[src/rtl/seq_enable_bank.sv]
// rtl/seq_enable_bank.sv - bank of independent enable-gated pipelines with fill tracking and load counters
module seq_enable_bank #(
    parameter int               WIDTH       = 8,
    parameter int               CHANNELS    = 4,
    parameter int               STAGES      = 2,
    parameter logic [WIDTH-1:0] RESET_VALUE = '0,
    parameter int               CNT_W       = 4
) (
    input  logic                        clk,
    input  logic                        rst,
    input  logic                        clr,
    input  logic [CHANNELS-1:0]         en,
    input  logic [CHANNELS*WIDTH-1:0]   d,
    output logic [CHANNELS*WIDTH-1:0]   q,
    output logic [CHANNELS-1:0]         valid,
    output logic [CHANNELS*CNT_W-1:0]   load_cnt,
    output logic                        any_en
);

    // fill must be able to represent the value STAGES itself
    localparam int FILL_W = $clog2(STAGES + 1);
    localparam logic [FILL_W-1:0] FILL_FULL = FILL_W'(STAGES);
    localparam logic [FILL_W-1:0] FILL_LAST = FILL_W'(STAGES - 1);

    for (genvar c = 0; c < CHANNELS; c++) begin : g_ch
        logic [WIDTH-1:0]  pipe [STAGES];
        logic [FILL_W-1:0] fill;
        logic [CNT_W-1:0]  cnt;
        logic              vld;

        always_ff @(posedge clk or posedge rst) begin
            if (rst) begin
                for (int k = 0; k < STAGES; k++) begin
                    pipe[k] <= RESET_VALUE;
                end
                fill <= '0;
                cnt  <= '0;
                vld  <= 1'b0;
            end else if (clr) begin
                for (int k = 0; k < STAGES; k++) begin
                    pipe[k] <= RESET_VALUE;
                end
                fill <= '0;
                cnt  <= '0;
                vld  <= 1'b0;
            end else if (en[c]) begin
                pipe[0] <= d[c*WIDTH +: WIDTH];
                for (int k = 1; k < STAGES; k++) begin
                    pipe[k] <= pipe[k-1];
                end
                if (fill != FILL_FULL) begin
                    fill <= fill + FILL_W'(1);
                end
                if (cnt != '1) begin
                    cnt <= cnt + CNT_W'(1);
                end
                // valid is registered, so look one load ahead of fill
                vld <= (fill >= FILL_LAST);
            end
        end

        assign q[c*WIDTH +: WIDTH]        = pipe[STAGES-1];
        assign load_cnt[c*CNT_W +: CNT_W] = cnt;
        assign valid[c]                   = vld;
    end

    always_ff @(posedge clk or posedge rst) begin
        if (rst) begin
            any_en <= 1'b0;
        end else begin
            any_en <= |en;
        end
    end

endmodule

[config.mk]
export PLATFORM = ihp-sg13g2
export DESIGN_NAME = seq_enable_bank
export DESIGN_NICKNAME = d
export VERILOG_FILES = /design/src/rtl/seq_enable_bank.sv
export SDC_FILE = /design/constraint.sdc
export NUM_CORES = 1
export LEC_CHECK = 0
export ABC_AREA = 1
export BUFFER_PORTS_ARGS = -buffer_cell sg13g2_buf_2
export CAP_MARGIN = 20
export CORE_ASPECT_RATIO = 0.6
export CORE_MARGIN = 20
export CORE_UTILIZATION = 55
export CTS_BUF_LIST = sg13g2_buf_16
export DETAILED_ROUTE_END_ITERATION = 8
export PLACE_DENSITY = 0.82
export SYNTH_ARGS = -nofsm -noshare
export SYNTH_HDL_FRONTEND = slang
export SYNTH_SLANG_ARGS = --single-unit
[constraint.sdc]
create_clock -name clk -period 2.35 [get_ports clk]
set_input_delay 0.1175 -clock clk [delete_from_list [all_inputs] [get_ports clk]]
set_output_delay 0.1175 -clock clk [all_outputs]
set_load 0.1 [all_outputs]
; ---- Yosys cells after proc, flatten, opt, wreduce, memory -nomap -nowiden
; Index checks and enable logic that the tools add are counted.
[classes]
muxes = 40
n_reduce_logical = 21
n_addsub = 8
n_lt_le_gt_ge = 4
n_eq_ne = 8
[ops]
columns = operator, n
row1 = $mux 16, 8
row2 = $mux 4, 12
row3 = $mux 2, 12
row4 = $reduce_bool 2->1, 12
row5 = $add 4x1->4 const B, 4
row6 = $ne 4x4->1 const B, 4
row7 = $reduce_and 2->1, 8
row8 = $add 2x1->2 const B, 4
row9 = $ge 2x1->1 const B, 4
row10 = $mux 1, 8
row11 = $ne 2x2->1 const B, 4
row12 = $reduce_or 4->1, 1
[word_totals]
wordCells = 102
regBits = 93
output_inout_bits = 53
in_bits = 39

; ---- Longest topological paths before layout
; Gate-level depths: netlist (run 1).
[logic_depth]
depth_word = 4
depth_mapped = 7

; ---- Least setup slack after synthesis (run 1)
; Ideal clock, no wire load.
[synth_timing]
path_kind = reg2reg
from = register g_ch[1].cnt[0]
to = register g_ch[1].cnt[1]
required_time_ps = 2230
setup_slack_ps = 1250
stages_incl_launch_ff = 7
t_arrival_ps = 980
path_cell_list = dfrbpq_1 nand2_1 nor2b_1 nand2_2 nand2_1 nand2_1 nand2_1
[synth_via]
elab_chain_cells = 4
[synth_lines]
columns = element, line_no
row1 = start: declaration, 28  ; logic [CNT_W-1:0] cnt;
row2 = start signal: assignment, 55  ; cnt <= cnt + CNT_W'(1);
row3 = $add 4x1->4, 55
row4 = $mux 4, 54  ; if (cnt != '1) begin
row5 = $mux 4, 46  ; end else if (en[c]) begin
row6 = $mux 4, 39  ; end else if (clr) begin
; Several ways; a longest one is shown, not always the timed one. The select of a mux whose other input is x is not followed.
; A chain may end at the register's enable or synchronous reset.

; ---- Final worst setup path (run 1)
[layout_timing]
from = input clr
to = register g_ch[3].cnt[1]
[layout_via]
elab_chain_cells = 2
[layout_lines]
columns = element, line_no
row1 = start: declaration, 11  ; input logic clr,
row2 = $reduce_bool 2->1 (no line), n/a
row3 = $reduce_and 2->1 (no line), n/a
row4 = end signal: assignment, 55
row5 = end: declaration, 28
; Several ways; a longest one is shown, not always the timed one.

==> metrics, run 1 <==
Final Hold Fails=0; pin slew with the least headroom to its limit=roughly 0.23 ns; failing checks=max-fanout violations; f_max=about 1100 MHz; number of vias per cell=approximately 5.7; sequential-to-total area share from yosys stat=60.8%; Syn Area/Cell=approximately 17 um^2; Req. time, crit path=around 2.4 ns; Reg2Reg Launch Point=g_ch[3].cnt[0]$_DFFE_PP0P_; critical path class=input pin to register; Die Ht=~130 um; initial antenna violation count=0; CTS H-tree depth=4; clock-pin transition on the worst setup and hold timing paths=0.02 ns; worst hold start=d[7]; max-fanout violation count=1; VDD IR-drop max=between 10 and 15 mV; number of fill cells=about 610; Worst slew margin=90.8%; Setup Fix Bufs, Post-CTS=0; DR vias=3047; num rows=23; CP Launch Type=input pin; Yosys cell types=22; Yosys reg bits=between 90 and 100; CP Capture Type=register; Layout area overhead=17.7%; final wirelength=13300 um; Final Power=between 0.004 and 0.005 W; min cycle time layout=slightly above 0.9 ns; Clock Tree Root=buf_16; hold path cells=3; DRT Pass-1 Iters=4; hold endpoint=g_ch[0].pipe[15]$_DFFE_PP0P_; Nets=574; routed wl Metal4=roughly 120 um; period utilization=38.8%; slowest stage delay, CP=approximately 0.19 ns; post_cts resized=0; leakage=around 330 nW; Worst Reg-to-Reg Cells=6; CTS tree=built; core area=13100 um^2; first-pass GRT wire length=20700 um; DRC Markers=0; global route overflow=0; TNS Setup=0 ns; slowest cell on the critical path=buf_1; IO Count=92; outcome=finished, violations left; fin util=slightly below 70%; worst r2r dst=g_ch[3].cnt[1]$_DFFE_PP0P_; n_diodes=0; worst-path maximum fanout=8; post-DP HPWL=10400 um; initial DRC count=139; cell family with the largest share of critical-path delay=buffers and inverters; routed length per instance=about 25 um; Metal2 Wirelength=between 6000 and 7000 um; Post-Syn Instances=between 400 and 500; port bufs=91; vias in the first global route=3230; post-route ant nets=0; Hold-fix buffers, CTS=0; Ys Warns=1; critical path, cell by cell=buf_2 -> buf_1 -> nor2_2 -> inv_4 -> buf_1 -> nand2_1 -> nand2_1 -> nand2_1; global router's overall resource usage=between 7 and 8%; share of cells above drive strength 1=24.8%; Clock Latency Late Sink=about 0.21 ns; GP Congestion=approximately 0.54; Buf/Inv on CP=4; max-cap violations=0; starting density of the core=between 50% and 60%; Max clock buf depth=2; Crit path top cell by count=nand2_1; Die ar.=24900 um^2; Die X=191 um; most frequent cells in the layout=nand2_1, buf_2, dfrbpq_1; HP Class=input pin to register; syn_nets=477; crit path DAT=1.00 ns; total CTS buffers=17; r2r setup slk=~1.5 ns; tap cell count=0; worst hold slack=roughly 0.067 ns; worst clock skew=just over 0.005 ns; setup violators final=0; Slew Viols, Final=0; RSZ-0062 raised after global routing=false; PD cells=~470 nW/um^2; most common cell after layout, fill and taps aside=nand2_1; Post-Syn Area=between 7000 and 8000 um^2; clk sinks=just over 90; Metal3 Routed Length=6500 um; pin count of the biggest net entering global routing=17
[final cells by class]
type	instances	area [um^2]	area share, %
Sequential cell	93	4560	51.7
Inverter	54	334	3.79
Multi-Input combinational cell	244	2060	23.4
Timing Repair Buffer	125	1080	12.2
Clock buffer	17	771	8.75
Clock inverter	3	16.3	0.185
[cells in the mapped netlist, drive strengths merged]
library cell    n  area share, %
o21ai          75            9.1
buf            47            7.2
and3            3           0.51
nand4           1           0.15
nor2           23            2.7
nand2         106             10
nor2b           8            1.2
nand3           9            1.1
dfrbpq         93             61
a21o            5           0.85
a21oi           5           0.61
nor3            9            1.1
inv            54            4.5
[flip-flops by register name, summed over array words and instances (netlist names)]
| register | cells |
|---|---|
| g_ch.pipe | 32 |
| q | 32 |
| g_ch.cnt | 16 |
| g_ch.fill | 8 |
| g_ch.vld | 4 |
| any_en | 1 |
[worst max-delay path by stage]
stage	from	to	cells after the start	slack, ns
after floorplan	rst	any_en$_DFF_PP0_	1	0.42
after global placement	clr	g_ch[1].cnt[1]$_DFFE_PP0P_	8	1.25
after detailed placement	rst	q[11]$_DFFE_PP0P_	5	1.21
after CTS	clr	g_ch[3].cnt[1]$_DFFE_PP0P_	8	1.44
after global routing	clr	g_ch[0].cnt[2]$_DFFE_PP0P_	8	1.35
final	clr	g_ch[3].cnt[1]$_DFFE_PP0P_	8	1.44
[cell families (layout without fill, tap and decap cells)]
family	after synthesis	in the layout	share of synthesized area, %
flip-flops	93	93	60.8
buffers and inverters	101	199	11.7
AND/OR/NAND/NOR	159	159	17.0
AO/OA/AOI/OAI	85	85	10.5
[power breakdown]
group	switching [W]	total (W)	internal (W)
logic	0.000262	0.000343	0.0000811
clock network	0.000460	0.00151	0.00105
registers	0.0000325	0.00228	0.00224
[per-layer routing]
metal   share of wire, %  global-route usage, %
Metal5                 0                      0
Metal3                49                   12.6
Metal2                50                   16.7
Metal4              0.93                      0
[through the flow]
step,area (um^2),cells,worst slack (ns)
after CTS,8820,536,1.44
after detailed placement,8030,516,1.21
final,8820,536,1.44
after floorplan,7490,438,0.420
after global placement,8030,516,1.25
after global routing,8820,536,1.35
[worst reg2reg max path, delay by kind of cell, from the launching register on]
kind / cells / stage delay [ns]
DFF: 1 / 0.24
and+or+nand+nor: 6 / 0.54
No activity file was read; power rests on OpenSTA's default activity.
==> run 2, diff against run 1 <==
--- a/config.mk
+++ b/config.mk
@@ -10,10 +10,10 @@
 export CAP_MARGIN = 20
 export CORE_ASPECT_RATIO = 0.6
 export CORE_MARGIN = 20
-export CORE_UTILIZATION = 55
+export CORE_UTILIZATION = 49
 export CTS_BUF_LIST = sg13g2_buf_16
 export DETAILED_ROUTE_END_ITERATION = 8
-export PLACE_DENSITY = 0.82
+export PLACE_DENSITY = 0.77
 export SYNTH_ARGS = -nofsm -noshare
 export SYNTH_HDL_FRONTEND = slang
 export SYNTH_SLANG_ARGS = --single-unit
==> constraint.sdc (replaced) <==
create_clock -name clk -period 0.8 [get_ports clk]
set_input_delay 0.04 -clock clk [delete_from_list [all_inputs] [get_ports clk]]
set_output_delay 0.04 -clock clk [all_outputs]
set_load 0.1 [all_outputs]
==> metrics, run 2 (synthesized netlist as in run 1, its figures left out) <==
RSZ-0062 raised after global routing=false (unchanged); Clock Latency Late Sink=0.22 ns (was 0.21 ns); worst-path maximum fanout=4 (was 8); outcome=finished, violations left (unchanged); Die X=200 um (was 191 um); clk sinks=93 (unchanged); number of fill cells=670 (was 612); tap cell count=0 (unchanged); PD cells=1290 nW/um^2 (was 468 nW/um^2); num rows=24 (was 23); clock-pin transition on the worst setup and hold timing paths=0.02 ns (about the same); total CTS buffers=17 (unchanged); min cycle time layout=0.715 ns; worst hold slack=0.00983 ns (was 0.0675 ns); share of cells above drive strength 1=30.5% (was 24.8%); Worst slew margin=90.7% (was 90.8%); Nets=617 (was 574); initial DRC count=99 (was 139); pin count of the biggest net entering global routing=17 (unchanged); n_diodes=0 (unchanged); Sw Pwr=0.00233 W (was 0.000755 W); failing checks=max-fanout violations (unchanged); Slew Viols, Final=0 (unchanged); port bufs=91 (unchanged); TNS Setup=0 ns (unchanged); pin slew with the least headroom to its limit=0.234 ns (was 0.230 ns); clock power share=36.8% (was 36.5%); IO Count=92 (unchanged); DRC Markers=0 (unchanged); routed length per instance=23.4 um (was 24.8 um); core area=14500 um^2 (was 13100 um^2); leakage=382 nW (was 328 nW); Layout area overhead=28.7% (was 17.7%); pre-CTS setup slack=0.0474 ns (was 1.21 ns); initial antenna violation count=0 (unchanged); VDD IR-drop max=18.5 mV (was 10.1 mV); Req. time, crit path=0.90 ns (was 2.44 ns); max-cap violations=0 (unchanged); crit path DAT=0.81 ns (was 1.00 ns); Die ar.=27100 um^2 (was 24900 um^2); switching portion of total power=18.8% (was 18.3%); critical path class=register to register (was input pin to register); period utilization=between 80% and 90%; setup violators final=0 (unchanged); CP Capture Type=register (unchanged); sequential share of power=54.0% (was 55.2%); post_cts resized=0 (unchanged); CTS tree=built (unchanged); DRT Pass-1 Iters=6 (was 4); number of vias per cell=5.35 (was 5.68); final wirelength=13800 um (was 13300 um); HP Class=input pin to register (unchanged); CP Launch Type=register (was input pin); global router's overall resource usage=7.00% (was 7.22%); vias in the first global route=3454 (was 3230); Clock Tree Root=buf_16 (unchanged); Combinational Power Share=9.2% (was 8.3%); starting density of the core=51.8% (was 57.4%); f_max=approximately 1400 MHz; most common cell after layout, fill and taps aside=buf_2 (was nand2_1); final worst setup slack=0.0850 ns (was 1.44 ns); Die Ht=136 um (was 130 um); Pint=0.0101 W (was 0.00337 W); Final Hold Fails=0 (unchanged); DR vias=3161 (was 3047); max-fanout violation count=1 (unchanged); Max clock buf depth=2 (unchanged); GP Congestion=0.539 (was 0.542); CTS H-tree depth=4 (unchanged); Setup Fix Bufs, Post-CTS=0 (unchanged); post-route ant nets=0 (unchanged); global route overflow=0 (unchanged); post-DP HPWL=10600 um (was 10400 um); worst clock skew=0.00819 ns (was 0.00514 ns); most frequent cells in the layout=buf_2, nand2_1, dfrbpq_1 (was nand2_1, buf_2, dfrbpq_1); first-pass GRT wire length=21500 um (was 20700 um)
[run 2: final timing paths]
path / from / to / slack (ns) / cells after the start
max: g_ch[1].cnt[1]$_DFFE_PP0P_ / g_ch[1].cnt[0]$_DFFE_PP0P_ / 0.09 / 6
min: d[11] / g_ch[1].pipe[11]$_DFFE_PP0P_ / 0.01 / 3
max reg2reg: g_ch[1].cnt[1]$_DFFE_PP0P_ / g_ch[1].cnt[0]$_DFFE_PP0P_ / 0.09 / 6
min reg2reg: q[12]$_DFFE_PP0P_ / q[12]$_DFFE_PP0P_ / 0.29 / 2
max in group asynchronous: rst / g_ch[0].pipe[15]$_DFFE_PP0P_ / 0.43 / 3
min in group asynchronous: rst / g_ch[0].pipe[9]$_DFFE_PP0P_ / 0.07 / 2
[run 2: cell type report]
class | instances | area [um^2] | area share, %
clock buffers | 17 | 771 | 8.00
clock inverters | 15 | 81.6 | 0.847
inverters | 54 | 339 | 3.52
multi-input cells | 244 | 2120 | 22.0
flip-flops and latches | 93 | 4580 | 47.6
repair buffers | 168 | 1750 | 18.1
[run 2: repair_timing]
action,4_1_cts,5_1_grt
setup endpoints to repair,0,0
hold endpoints to repair,28,2
hold buffers,28,2
[run 2: power groups by stage]
stage	clock, W	sequential (W)	combinational, W
finish	0.00456	0.00670	0.00114
global route	0.00481	0.00672	0.00122
CTS	0.00464	0.00670	0.00114
detailed placement	0	0.00675	0.00105
global placement	0	0.00674	0.00104
floorplan	0	0.00692	0.000618
[run 2: critical path, stage by stage, from the launching register on]
cell and delay [ns]:
dfrbpq_2 0.20, nand2_2 0.07, nor2b_2 0.09, nand2_2 0.10
nand2_2 0.05, nand2_1 0.05, nand2_1 0.03
[run 2: per-layer routing]
metal	global-route usage, %	vias up	routed length, um
Metal3	12.0	30	6510
Metal2	16.5	1409	7190
Metal4	0	0	107
Metal1	-	1722	-
Metal5	0	-	0
[run 2: metrics by stage]
| step | total power, W | cell area, um^2 | utilization (%) | instances |
|---|---|---|---|---|
| 3_3_place_gp | 0.00778 | 8300 | 57.4 | 529 |
| 5_1_grt | 0.0127 | 9640 | 66.7 | 591 |
| 4_1_cts | 0.0125 | 9610 | 66.4 | 589 |
| 3_5_place_dp | 0.00781 | 8300 | 57.4 | 529 |
| 6_report | 0.0124 | 9640 | 66.7 | 591 |
| 2_1_floorplan | 0.00753 | 7580 | - | 438 |
==> run 3, diff against run 2 <==
--- a/config.mk
+++ b/config.mk
@@ -10,10 +10,9 @@
 export CAP_MARGIN = 20
 export CORE_ASPECT_RATIO = 0.6
 export CORE_MARGIN = 20
-export CORE_UTILIZATION = 49
+export CORE_UTILIZATION = 32
 export CTS_BUF_LIST = sg13g2_buf_16
 export DETAILED_ROUTE_END_ITERATION = 8
-export PLACE_DENSITY = 0.77
 export SYNTH_ARGS = -nofsm -noshare
 export SYNTH_HDL_FRONTEND = slang
 export SYNTH_SLANG_ARGS = --single-unit
==> metrics, run 3 (synthesized netlist as in run 1, its figures left out) <==
outcome=finished, violations left (unchanged); failing checks=max-fanout violations (unchanged); most frequent cells in the layout=buf_2, nand2_1, dfrbpq_1 (unchanged); DR vias=3154 (was 3161); r2r setup slk=0.09 ns (about the same); hold path cells=3 (unchanged); worst r2r dst=g_ch[1].cnt[1]$_DFFE_PP0P_ (was g_ch[1].cnt[0]$_DFFE_PP0P_); setup violators final=0 (unchanged); area of the multi-input gates=2120 um^2 (unchanged); RSZ-0062 raised after global routing=false (unchanged); VDD IR-drop max=12.6 mV (was 18.5 mV); max-cap violations=0 (unchanged); port bufs=91 (unchanged); switching portion of total power=19.1% (was 18.8%); total CTS buffers=17 (unchanged); max-fanout violation count=1 (unchanged); crit path to=g_ch[1].cnt[1]$_DFFE_PP0P_ (was g_ch[1].cnt[0]$_DFFE_PP0P_); Sw Pwr=0.00238 W (was 0.00233 W); clk sinks=93 (unchanged); critical path class=register to register (unchanged); CTS H-tree depth=4 (unchanged); core area=22400 um^2 (was 14500 um^2); sequential share of power=53.7% (was 54.0%); Nets=617 (unchanged); global route overflow=0 (unchanged); pre-CTS setup slack=-0.0230 ns (was 0.0474 ns); Worst Setup SP=g_ch[1].cnt[1]$_DFFE_PP0P_ (unchanged); post-route ant nets=0 (unchanged); final instance area=9690 um^2 (was 9640 um^2); Pint=0.0101 W (about the same); Final Hold Fails=0 (unchanged); CTS tree=built (unchanged); DRC Markers=0 (unchanged); routed length per instance=25.2 um (was 23.4 um); CP Capture Type=register (unchanged); starting density of the core=33.5% (was 51.8%); Layout area overhead=29.4% (was 28.7%); HP Class=input pin to register (unchanged); n_diodes=0 (unchanged); Setup Fix Bufs, Post-CTS=0 (unchanged); tap cell count=0 (unchanged); crit path DAT=0.80 ns (was 0.81 ns); clock power share=37.0% (was 36.8%); final wirelength=14900 um (was 13800 um); Reg2Reg Launch Point=g_ch[1].cnt[1]$_DFFE_PP0P_ (unchanged); post-DP HPWL=11500 um (was 10600 um); period utilization=88.4% (was 89.4%); Max clock buf depth=2 (unchanged); pin count of the biggest net entering global routing=17 (unchanged); Combinational Power Share=9.3% (was 9.2%); num rows=30 (was 24); placed cell area=8350 um^2 (was 8300 um^2); GP Congestion=0.499 (was 0.539); Die Ht=159 um (was 136 um); pin slew with the least headroom to its limit=0.237 ns (was 0.234 ns); Worst slew margin=90.5% (was 90.7%); PD cells=1290 nW/um^2 (about the same); Clock Tree Root=buf_16 (unchanged); Storage cell area=4580 um^2 (unchanged); worst-path maximum fanout=4 (unchanged); number of fill cells=1346 (was 670); most common cell after layout, fill and taps aside=buf_2 (unchanged); DRT Pass-1 Iters=4 (was 6); IO Count=92 (unchanged); worst clock skew=0.00307 ns (was 0.00819 ns); Worst Reg-to-Reg Cells=6 (unchanged); Req. time, crit path=0.90 ns (about the same); Final Power=0.0125 W (was 0.0124 W); Die ar.=37700 um^2 (was 27100 um^2); min cycle time layout=0.707 ns (was 0.715 ns); first-pass GRT wire length=23500 um (was 21500 um); leakage=861 nW (was 382 nW); Die X=238 um (was 200 um); number of vias per cell=5.34 (was 5.35); Clock Latency Late Sink=0.21 ns (was 0.22 ns); share of cells above drive strength 1=31.6% (was 30.5%); global router's overall resource usage=5.42% (was 7.00%); initial antenna violation count=0 (unchanged); vias in the first global route=3508 (was 3454); final worst setup slack=0.0925 ns (was 0.0850 ns); f_max=1410 MHz (was 1400 MHz); CP Launch Type=register (unchanged); Slew Viols, Final=0 (unchanged); clock-pin transition on the worst setup and hold timing paths=0.03 ns (was 0.02 ns); initial DRC count=94 (was 99)
## run 3: changes by cell type in the layout (fill, tap and decap cells not counted)
cell,delta
buf_1,-7
buf_2,+4
buf_8,+3
## run 3: area by class of cell
type | count | share of cell area [%]
sequential | 93 | 47.3
inverter | 54 | 3.50
clock inverter | 15 | 0.842
multi-input combinational | 244 | 21.8
timing repair buffer | 168 | 18.6
clock buffer | 17 | 7.95
## run 3: worst max-delay path: stages, from the launching register on
cell,delay [ns]
dfrbpq_2,0.20
nand2_2,0.07
nor2b_2,0.09
nand2_2,0.09
nand2_2,0.05
nand2_1,0.05
nand2_1,0.04
## run 3: through the flow
stage / hold WS, ns / TNS, ns / instances / utilization [%]
after floorplan: 0.139 / -0.159 / 438 / -
after global placement: 0.206 / 0 / 528 / 37.3
after detailed placement: 0.207 / -0.178 / 529 / 37.3
after CTS: 0.000292 / 0 / 589 / 43.2
after global routing: 0.0207 / 0 / 591 / 43.3
final: 0.0165 / 0 / 591 / 43.3
## run 3: how the worst min path moves through the flow
stage	start	slack, ns	to
floorplan	d[2]	0.14	g_ch[0].pipe[10]$_DFFE_PP0P_
global placement	d[5]	0.21	g_ch[0].pipe[13]$_DFFE_PP0P_
detailed placement	d[27]	0.21	g_ch[3].pipe[11]$_DFFE_PP0P_
CTS	d[25]	0.0003	g_ch[3].pipe[9]$_DFFE_PP0P_
global route	d[24]	0.02	g_ch[3].pipe[8]$_DFFE_PP0P_
finish	d[0]	0.02	g_ch[0].pipe[8]$_DFFE_PP0P_
## run 3: power groups by stage
stage / logic, W / clock network (W) / registers, W
after floorplan: 0.000618 / 0 / 0.00692
after global placement: 0.00106 / 0 / 0.00674
after detailed placement: 0.00109 / 0 / 0.00675
after CTS: 0.00118 / 0.00467 / 0.00670
after global routing: 0.00125 / 0.00483 / 0.00672
final: 0.00116 / 0.00461 / 0.00670
## run 3: metal layers
layer / wire length, um / share of wire, % / up-vias / GRT usage [%]
Metal4: 145 / 0.97 / 0 / 0.0793
Metal1: - / - / 1720 / -
Metal5: 0 / 0 / - / 0
Metal3: 6530 / 44 / 19 / 8.75
Metal2: 8240 / 55 / 1415 / 13.3
## run 3: what timing repair did
action	in CTS	in global routing
gates resized for setup	0	0
hold endpoints to repair	28	2
hold buffers	28	2
